[config.mk]
export PLATFORM = ihp-sg13g2
export DESIGN_NAME = lc3_memaccess_unit
export DESIGN_NICKNAME = d
export VERILOG_FILES = /design/src/rtl/lc3_memaccess_unit.sv
export SDC_FILE = /design/constraint.sdc
export NUM_CORES = 1
export LEC_CHECK = 0
export ABC_AREA = 1
export BUFFER_PORTS_ARGS = -buffer_cell sg13g2_buf_2
export CORE_ASPECT_RATIO = 1.25
export CORE_MARGIN = 20
export CORE_UTILIZATION = 50
export CTS_BUF_LIST = sg13g2_buf_4 sg13g2_buf_8 sg13g2_buf_16
export DETAILED_ROUTE_END_ITERATION = 10
export PLACE_DENSITY = 0.9
export SLEW_MARGIN = 10
export SYNTH_ARGS = -nofsm -noshare
export SYNTH_HDL_FRONTEND = slang
export SYNTH_SLANG_ARGS = --single-unit
[constraint.sdc]
create_clock -name clock -period 1.1 [get_ports clock]
set_input_delay 0.275 -clock clock [delete_from_list [all_inputs] [get_ports clock]]
set_output_delay 0.275 -clock clock [all_outputs]
set_load 0.03 [all_outputs]
[src/rtl/lc3_memaccess_unit.sv]
// lc3_memaccess_unit: LC3 data-memory access stage (LD/ST/LDI/STI).
// Optional per-phase timeout abort: define LC3_MEMACCESS_TIMEOUT_EN.
module lc3_memaccess_unit #(
  parameter int ADDR_W  = 16,
  parameter int DATA_W  = 16,
  parameter int TIMEOUT = 15
) (
  input  logic              clock,
  input  logic              reset,
  input  logic              req_valid,
  output logic              req_ready,
  input  logic [1:0]        req_mode,
  input  logic [ADDR_W-1:0] req_addr,
  input  logic [DATA_W-1:0] req_data,
  output logic              dmem_en,
  output logic              dmem_rd,
  output logic [ADDR_W-1:0] dmem_addr,
  output logic [DATA_W-1:0] dmem_din,
  input  logic [DATA_W-1:0] dmem_dout,
  input  logic              dmem_ack,
  output logic [DATA_W-1:0] memout,
  output logic              done,
  output logic              err
);

  typedef enum logic [1:0] {
    S_IDLE,
    S_PTR,
    S_ACCESS,
    S_DONE
  } state_t;

  state_t state_q, state_d;

  logic              wr_q, wr_d;
  logic              ready_q, ready_d;
  logic              en_q, en_d;
  logic              rd_q, rd_d;
  logic [ADDR_W-1:0] addr_q, addr_d;
  logic [DATA_W-1:0] din_q, din_d;
  logic [DATA_W-1:0] memout_q, memout_d;
  logic              done_q, done_d;
  logic              err_q, err_d;

  logic              hs;
  logic              busy;
  logic              tmo;
  logic [ADDR_W-1:0] ptr_w;

  assign hs    = req_valid && ready_q;
  assign busy  = (state_q == S_PTR) || (state_q == S_ACCESS);
  // Pointer fetched from memory, zero-extended or truncated to ADDR_W.
  assign ptr_w = ADDR_W'(dmem_dout);

`ifdef LC3_MEMACCESS_TIMEOUT_EN
  localparam int CW = $clog2(TIMEOUT + 1);

  logic [CW-1:0] cnt_q, cnt_d;

  // Expires on the wait cycle that would bring the count to TIMEOUT.
  assign tmo = !dmem_ack && (cnt_q == CW'(TIMEOUT - 1));

  // Per-phase wait counter: cleared on phase entry, counts in PTR/ACCESS.
  always_comb begin
    cnt_d = cnt_q;
    if (busy)
      cnt_d = cnt_q + 1'b1;
    if (hs || (state_q == S_PTR && dmem_ack))
      cnt_d = '0;
  end

  // Wait counter register.
  always_ff @(posedge clock) begin
    if (!reset)
      cnt_q <= '0;
    else
      cnt_q <= cnt_d;
  end
`else
  assign tmo = 1'b0;
`endif

  // State register plus registered bus/result outputs.
  always_ff @(posedge clock) begin
    if (!reset) begin
      state_q  <= S_IDLE;
      wr_q     <= 1'b0;
      ready_q  <= 1'b0;
      en_q     <= 1'b0;
      rd_q     <= 1'b0;
      addr_q   <= '0;
      din_q    <= '0;
      memout_q <= '0;
      done_q   <= 1'b0;
      err_q    <= 1'b0;
    end else begin
      state_q  <= state_d;
      wr_q     <= wr_d;
      ready_q  <= ready_d;
      en_q     <= en_d;
      rd_q     <= rd_d;
      addr_q   <= addr_d;
      din_q    <= din_d;
      memout_q <= memout_d;
      done_q   <= done_d;
      err_q    <= err_d;
    end
  end

  // Next state: indirect modes fetch the pointer first.
  always_comb begin
    state_d = state_q;
    case (state_q)
      S_IDLE, S_DONE: begin
        if (hs)
          state_d = req_mode[1] ? S_PTR : S_ACCESS;
        else
          state_d = S_IDLE;
      end
      S_PTR: begin
        if (dmem_ack)
          state_d = S_ACCESS;
        else if (tmo)
          state_d = S_DONE;
      end
      S_ACCESS: begin
        if (dmem_ack || tmo)
          state_d = S_DONE;
      end
      default: state_d = S_IDLE;
    endcase
  end

  // Next values of the registered outputs; bus fields hold between phases.
  always_comb begin
    wr_d     = wr_q;
    rd_d     = rd_q;
    addr_d   = addr_q;
    din_d    = din_q;
    memout_d = memout_q;
    if (hs) begin
      wr_d   = req_mode[0];
      rd_d   = req_mode[1] | ~req_mode[0];
      addr_d = req_addr;
      if (req_mode[0])
        din_d = req_data;
    end
    if (state_q == S_PTR && dmem_ack) begin
      addr_d = ptr_w;
      rd_d   = ~wr_q;
    end
    if (state_q == S_ACCESS && dmem_ack && !wr_q)
      memout_d = dmem_dout;
    en_d    = (state_d == S_PTR) || (state_d == S_ACCESS);
    done_d  = (state_d == S_DONE);
    err_d   = busy && tmo;
    ready_d = (state_d == S_IDLE) || (state_d == S_DONE);
  end

  assign req_ready = ready_q;
  assign dmem_en   = en_q;
  assign dmem_rd   = rd_q;
  assign dmem_addr = addr_q;
  assign dmem_din  = din_q;
  assign memout    = memout_q;
  assign done      = done_q;
  assign err       = err_q;

endmodule

==> flow_summary.toml, run 1 <==
[sta]
slew_violations = 0
finalHoldViolations = 0
max-slew-margin-rel = 0.936
max_freq_mhz = 972
finalClockSkew_ns = 0.00415
hold_ws_ns = 0.204
finalSetupTns_ns = 0
drv_fanout = 0
tightest_slew_ns = 0.161
period_needed_ns = 1.03
fin_crit_sh = 0.935
grt_setup_unrepaired = "no"
setup_viol = 0
final.setup.worst_slack_ns = 0.0716

[floorplanning]
die_h_um = 147
ios = 107
core_area_mm2 = 0.00872
die-area_mm2 = 0.0185
fp-row-count = 27
initial_core_util = 0.527
die_w_um = 126
taps = 0

[global_routing]
grtUsageTotal = 0.0813
grt_antenna_before_repair = 0
grt_pass1_wl_um = 16300
overflow = 0
grt_max_degree = 9
grt_pass1_vias = 2421

[synthesis]
yosys-top-cells-area = "dfrbpq_1 (59%), a21oi_1 (14%), o21ai_1 (9.5%)"
yosysSeqAreaShare = 0.586
synthCells = 287
ys_ff_latch = 55
ys_warn_count = 1
yosys.area.top_type_share = 0.586
synth.distinct_cells = 18
yosysTopAreaCell = "dfrbpq_1"
syn_avg_cell_area_um2 = 16.0
mappedNetlistArea_mm2 = 0.00460

[clock_tree]
clock-sinks = 55
cts-root-buf = "buf_4"
htree_levels = 3
clkLatencyLatePin_ns = 0.23
postCtsSetupBuffers = 0
cts_tree = "done"
numCtsBuffers = 9
clkTransAtPathRegs_ns = 0.05
clockBufferDepth = 2

[hold_path]
hp-class = "in -> reg"
hold-path-endpoint = "dmem_din[13]"
hp-start = "req_data[13]"
whs_path_depth = 3

[power_and_ir_drop]
p_seq_frac = 0.661
switching_power_mw = 1.03
p_leak_nw = 191
ir_drop_uv = 11600
p_clk_frac = 0.152
power_density_mw_per_mm2 = 746
power_switching_share = 0.222
total_power_mw = 4.64
combPwrFrac = 0.187
p_int_mw = 3.61

[routing]
wl_metal3_um = 4130
routedWlPerCell_um = 23.1
wl_metal4_um = 586
ant_nets = 0
drt_iter0_markers = 169
dr_total_vias = 2442
vias_per_cell = 5.20
drt-metal2-wl_um = 6130
firstDrtPassIters = 4
drc_errors = 0
routed_wirelength_um = 10800

[finish]
fillerInstances = 438
syn_to_final_growth_pct = 35.3
layout-drive-gt1-share = 0.283
finalNetCount = 525
insertedDiodeCount = 0

[worst_setup_path]
endpoint_kind = "flop"
critical_path_class = "reg -> reg"
start_kind = "flop"
crit_fanout = 7
reg2reg_from = "state_q[0]"
r2r_setup_slack_ns = 0.07
required_ns = 1.21
crit_arrival_ns = 1.14
reg2reg_to = "memout[14]"
reg2reg_depth = 7

[flow_run]
maxCapViolations = 0

[place]
dp_hpwl_um = 9170
gp_congestion = 0.550
dpl_worst_slack_ns = -0.00113
place.port_buffers = 105

[status]
status = "finished clean"
[power groups by stage]
| stage | combinational (mW) | clock, mW | sequential [mW] |
|---|---|---|---|
| 6_report | 0.869 | 0.704 | 3.07 |
| 5_1_grt | 0.953 | 0.795 | 3.08 |
| 4_1_cts | 0.874 | 0.727 | 3.07 |
| 3_5_place_dp | 0.866 | 0 | 3.11 |
| 3_3_place_gp | 0.836 | 0 | 3.10 |
| 2_1_floorplan | 0.325 | 0 | 3.28 |
[area by class of cell]
class / count / area, um^2 / area share
inverters: 41 / 227 / 0.0365
flip-flops and latches: 55 / 2690 / 0.433
clock buffers: 9 / 131 / 0.0210
clock inverters: 1 / 5.44 / 0.000875
tie cells: 56 / 406 / 0.0653
multi-input cells: 169 / 1470 / 0.237
repair buffers: 139 / 1280 / 0.206
[sequential cells by signal (all words and copies together), names as in the netlist]
signal	flops
dmem_addr	16
dmem_din	16
dmem_en	1
dmem_rd	1
done	1
memout	16
req_ready	1
state_q	2
wr_q	1
[how the worst max path moves through the flow]
stage	startpoint	endpoint	slack, ns
detailed placement	dmem_ack	memout[14]	-0.001
CTS	state_q[0]	memout[14]	0.08
finish	state_q[0]	memout[14]	0.07
floorplan	req_ready	dmem_din[15]	0.18
global route	state_q[0]	memout[14]	0.005
global placement	dmem_ack	memout[2]	0.05
[cells in the mapped netlist]
library cell / instances
nand2_1: 30
buf_4: 3
buf_1: 6
nor2b_1: 2
buf_2: 11
xor2_1: 1
nor3_1: 1
tiehi: 1
xnor2_1: 1
nor2_1: 10
tielo: 1
inv_1: 39
o21ai_1: 48
inv_2: 2
a21oi_1: 69
dfrbpq_1: 55
nand3_1: 6
nand2_2: 1
[worst max-delay path, stage by stage, from the launching register on]
cell,delay (ns)
dfrbpq_1,0.24
inv_2,0.05
nand3_1,0.10
inv_1,0.08
nand2_2,0.12
buf_1,0.15
o21ai_1,0.11
a21oi_1,0.05
[routing by layer]
metal | share of wire | GRT usage
Metal5 | 0 | 0
Metal4 | 0.054 | 0.00331
Metal3 | 0.38 | 0.107
Metal2 | 0.56 | 0.231
[placed cells by master, fill, tap and decap left out, drive strengths merged]
cell type  netlist  layout
nand3            6       6
o21ai           48      48
nor3             1       1
nand2           31      31
xnor2            1       1
inv             41      42
xor2             1       1
nor2            10      10
nor2b            2       2
dfrbpq          55      55
a21oi           69      69
tiehi            1      55
buf             20     148
tielo            1       1
[per-stage QoR]
stage | area, um^2 | std cells | util
2_1_floorplan | 4990 | 341 | -
3_3_place_gp | 6080 | 460 | 0.697
3_5_place_dp | 6080 | 460 | 0.697
4_1_cts | 6220 | 470 | 0.713
5_1_grt | 6220 | 470 | 0.713
6_report | 6220 | 470 | 0.713
[kinds of logic (layout without fill, tap and decap cells)]
logic type | after synthesis | in the layout | synth area share
simple gates | 50 | 50 | 0.0833
flops | 55 | 55 | 0.586
xor+xnor | 2 | 2 | 0.00632
other cells | 2 | 56 | 0.00316
compound gates | 117 | 117 | 0.231
buf+inv | 61 | 190 | 0.0900
[timing repair]
| item | CTS | global route |
|---|---|---|
| resized for setup | 0 | 1 |
| endpoints found under the hold margin | 0 | 0 |
| hold buffers | 0 | 0 |
| endpoints found under the setup margin | 0 | 1 |
No activity file was read; power rests on OpenSTA's default activity.
==> run 2: changes to the inputs <==
--- a/config.mk
+++ b/config.mk
@@ -6,7 +6,7 @@
 export NUM_CORES = 1
 export LEC_CHECK = 0
 export ABC_AREA = 1
-export BUFFER_PORTS_ARGS = -buffer_cell sg13g2_buf_2
+export BUFFER_PORTS_ARGS = -buffer_cell sg13g2_buf_4
 export CORE_ASPECT_RATIO = 1.25
 export CORE_MARGIN = 20
 export CORE_UTILIZATION = 50
==> run 2 against run 1 <==
Sequential power barely moved. Global-route usage grew 0.47 points. Cell area increased by 8.8%. Critical path depth stayed put. First-iteration DRC count increased by 12%. Sequential share of layout area shrank 3.5 points. Core utilization up 6.3 points. Critical endpoint is now dmem_addr[13]. Largest power group unchanged.
==> flow_summary.toml, run 2 (synthesis results as in run 1) <==
[clock_tree]
clockBufferDepth = 2
cts-root-buf = "buf_4"
htree_levels = 3
clkTransAtPathRegs_ns = 0.05
cts_resized = 0
numCtsBuffers = 9
clkLatencyLatePin_ns = 0.24
cts_hold_buf = 0
cts_tree = "done"
clock-sinks = 55
postCtsSetupBuffers = 0

[finish]
fin_cells = 469
syn_to_final_growth_pct = 47.3
final_common_cell = "buf_4"
finalNetCount = 524
insertedDiodeCount = 0
layout_common_cells = "buf_4 (116), a21oi_1 (69), dfrbpq_1 (55), tiehi (55), o21ai_1 (48)"
layout-drive-gt1-share = 0.281

[routing]
firstDrtPassIters = 4
dr_total_vias = 2455
wl_metal4_um = 359
drc_errors = 0
routed_wirelength_um = 11300
vias_per_cell = 5.23
wl_metal3_um = 4270
drt_iter0_markers = 190
drt-metal2-wl_um = 6630
ant_nets = 0
routedWlPerCell_um = 24.0

[worst_setup_path]
cp_common_cell = "a21oi_1"
required_ns = 1.20
crit_chain = "inv_1 > nand3_1 > buf_8 > inv_2 > buf_1 > a21oi_1 > a21oi_1"
cpMaxStageDelayCell = "dfrbpq_1"
start_kind = "flop"
crit_fanout = 7
critical_path_class = "reg -> reg"
critical-path-max-stage-delay_ns = 0.23
endpoint_kind = "flop"
crit_arrival_ns = 1.13
reg2reg_depth = 7

[place]
dp_hpwl_um = 9650
dp_cells = 459
place.port_buffers = 105
gp_congestion = 0.543

[floorplanning]
core_area_mm2 = 0.00872
initial_core_util = 0.527
die_h_um = 147
die-area_mm2 = 0.0185
fp-row-count = 27
die_w_um = 126
taps = 0
ios = 107

[global_routing]
grt_pass1_wl_um = 17200
overflow = 0
grt_antenna_before_repair = 0
grt_max_degree = 9
grtUsageTotal = 0.0860
grt_pass1_vias = 2433

[sta]
drv_fanout = 0
grt_setup_unrepaired = "no"
max-slew-margin-rel = 0.934
period_needed_ns = 1.03
max_freq_mhz = 970
finalSetupTns_ns = 0
finalHoldViolations = 0
fin_crit_sh = 0.937
finalClockSkew_ns = 0.00295
slew_violations = 0
tightest_slew_ns = 0.165
setup_viol = 0

[flow_run]
maxCapViolations = 0

[status]
status = "finished clean"

[hold_path]
whs_path_depth = 3
hp-class = "in -> reg"

[power_and_ir_drop]
power_density_mw_per_mm2 = 707
ir_drop_uv = 8340
p_leak_nw = 172
[run 2: critical path, delay by kind of cell (launching register included)]
| kind | cells | cell delay (ns) |
|---|---|---|
| DFF | 1 | 0.23 |
| buffers and inverters | 4 | 0.37 |
| AOI/OAI and AO/OA | 2 | 0.17 |
| and+or+nand+nor | 1 | 0.13 |
[run 2: where the power goes]
part | switching, mW | internal (mW)
logic | 0.552 | 0.435
clock network | 0.416 | 0.305
registers | 0.0884 | 2.99
total | 1.06 | 3.73
[run 2: path summary, 6_finish.rpt]
kind                 from            end  slack [ns]
max reg2reg    state_q[1]  dmem_addr[13]        0.07
max            state_q[1]  dmem_addr[13]        0.07
min          req_data[10]   dmem_din[10]        0.20
min reg2reg    memout[13]     memout[13]        0.29
[run 2: final cells by class]
class | count | area [um^2]
clock buffer | 9 | 131
fill | 387 | 1950
inverter | 41 | 227
timing repair buffer | 138 | 1830
multi-input combinational | 169 | 1470
clock inverter | 1 | 5.44
tie | 56 | 406
sequential | 55 | 2690
[run 2: metrics by stage]
stage	power, mW	cell area [um^2]	hold slack [ns]	util	setup slack, ns
after floorplan	3.61	4990	0.296	-	0.176
after global placement	4.06	6630	0.279	0.761	0.0740
after detailed placement	4.10	6630	0.281	0.761	0.0354
after CTS	4.81	6770	0.182	0.776	0.0903
after global routing	4.97	6770	0.169	0.776	0.0220
final	4.79	6770	0.197	0.776	0.0692
[run 2: routing by layer]
layer | GRT usage | vias to the layer above | share of wire
Metal2 | 0.247 | 1089 | 0.59
Metal1 | - | 1295 | -
Metal3 | 0.114 | 67 | 0.38
Metal5 | 0 | - | 0.00053
Metal4 | 0 | 4 | 0.032
==> run 3: changes to the inputs <==
--- a/config.mk
+++ b/config.mk
@@ -12,6 +12,7 @@
 export CORE_UTILIZATION = 50
 export CTS_BUF_LIST = sg13g2_buf_4 sg13g2_buf_8 sg13g2_buf_16
 export DETAILED_ROUTE_END_ITERATION = 10
+export MAX_ROUTING_LAYER = Metal4
 export PLACE_DENSITY = 0.9
 export SLEW_MARGIN = 10
 export SYNTH_ARGS = -nofsm -noshare
==> run 3 against run 2 <==
Power barely moved. Sequential share of layout area did not move. Non-clock buffer count did not move. Register-to-register slack barely moved. Via count fell by 0.45%.
==> flow_summary.toml, run 3 (synthesis results as in run 1) <==
[status]
status = "finished clean"

[clock_tree]
clockBufferDepth = 2
clkTransAtPathRegs_ns = 0.05
cts_tree = "done"
htree_levels = 3
numCtsBuffers = 9
cts_resized = 0
cts-root-buf = "buf_4"
postCtsSetupBuffers = 0
clkLatencyLatePin_ns = 0.24
cts_hold_buf = 0
clock-sinks = 55

[sta]
max_freq_mhz = 971
drv_fanout = 0
max-slew-margin-rel = 0.933
final.setup.worst_slack_ns = 0.0703
tightest_slew_ns = 0.168
hold_ws_ns = 0.196
period_needed_ns = 1.03
slew_violations = 0
finalSetupTns_ns = 0
finalHoldViolations = 0
fin_crit_sh = 0.936
grt_setup_unrepaired = "no"
setup_viol = 0
finalClockSkew_ns = 0.00562

[power_and_ir_drop]
power_density_mw_per_mm2 = 707
p_leak_nw = 172
total_power_mw = 4.79
ir_drop_uv = 8390

[finish]
layout_common_cells = "buf_4 (116), a21oi_1 (69), dfrbpq_1 (55), tiehi (55), o21ai_1 (48)"
post-route-util = 0.776
fin_cells = 469
layout-drive-gt1-share = 0.281
fillerInstances = 387
final_common_cell = "buf_4"
syn_to_final_growth_pct = 47.3
final_area_mm2 = 0.00677
finalNetCount = 524
insertedDiodeCount = 0

[worst_setup_path]
endpoint_kind = "flop"
critical-path-max-stage-delay_ns = 0.27
cp_common_cell = "a21oi_1"
critPathBufInv = 3
start_kind = "flop"
critPathTopFamily = "buffers and inverters"
critical_path_class = "reg -> reg"
cpMaxStageDelayCell = "dfrbpq_1"
crit_fanout = 7
crit_arrival_ns = 1.13
crit_chain = "nand3_1 > buf_8 > inv_2 > buf_1 > a21oi_1 > a21oi_1"
required_ns = 1.20

[place]
place.port_buffers = 105
dpl_worst_slack_ns = 0.0354
dp_cells = 459
dp_hpwl_um = 9650
place_area_mm2 = 0.00663
gp_congestion = 0.676

[global_routing]
grt_pass1_wl_um = 17200
overflow = 0
grtUsageTotal = 0.120
grt_max_degree = 9
grt_antenna_before_repair = 0
grt_pass1_vias = 2451

[routing]
dr_total_vias = 2444
vias_per_cell = 5.21
ant_nets = 0
firstDrtPassIters = 6
routed_wirelength_um = 11200
routedWlPerCell_um = 23.9
drc_errors = 0
drt_iter0_markers = 175

[floorplanning]
taps = 0
die_h_um = 147
die-area_mm2 = 0.0185
ios = 107
core_area_mm2 = 0.00872
initial_core_util = 0.527
fp-row-count = 27
die_w_um = 126

[flow_run]
maxCapViolations = 0

[hold_path]
hp-class = "in -> reg"
-- run 3: cell counts in the layout (fill, tap and decap cells not counted) --
No cell type changed its count.
-- run 3: worst paths after layout --
| path | start | end | slack, ns | depth (start not counted) |
|---|---|---|---|---|
| worst max-delay path | state_q[0] | dmem_addr[13] | 0.07 | 6 |
| worst min-delay path | req_data[10] | dmem_din[10] | 0.20 | 3 |
| worst max register to register | state_q[0] | dmem_addr[13] | 0.07 | 6 |
| worst min register to register | memout[13] | memout[13] | 0.29 | 2 |
-- run 3: where the power goes --
| group | internal [mW] | total, mW | switching [mW] |
|---|---|---|---|
| combinational | 0.435 | 0.983 | 0.548 |
| clock | 0.305 | 0.724 | 0.419 |
| sequential | 2.99 | 3.08 | 0.0884 |
| total | 3.73 | 4.79 | 1.05 |
-- run 3: final cells by class --
class	count	area [um^2]	area share
clock buffer	9	131	0.0193
sequential	55	2690	0.398
inverter	41	227	0.0335
clock inverter	1	5.44	0.000804
tie	56	406	0.0601
timing repair buffer	138	1830	0.271
multi-input combinational	169	1470	0.218
-- run 3: per-layer routing --
layer	share of wire	vias to the layer above	routed length, um	global-route usage
Metal2	0.58	1069	6480	0.251
Metal3	0.38	81	4220	0.111
Metal4	0.048	0	534	0
Metal1	-	1294	-	-
Metal5	0	-	0	-
-- run 3: worst register-to-register path, delay by kind of cell (launching register included) --
family / cells / stage delay, ns
buffers and inverters: 3 / 0.29
flip-flops: 1 / 0.27
AND/OR/NAND/NOR: 1 / 0.17
AO/OA/AOI/OAI: 2 / 0.17
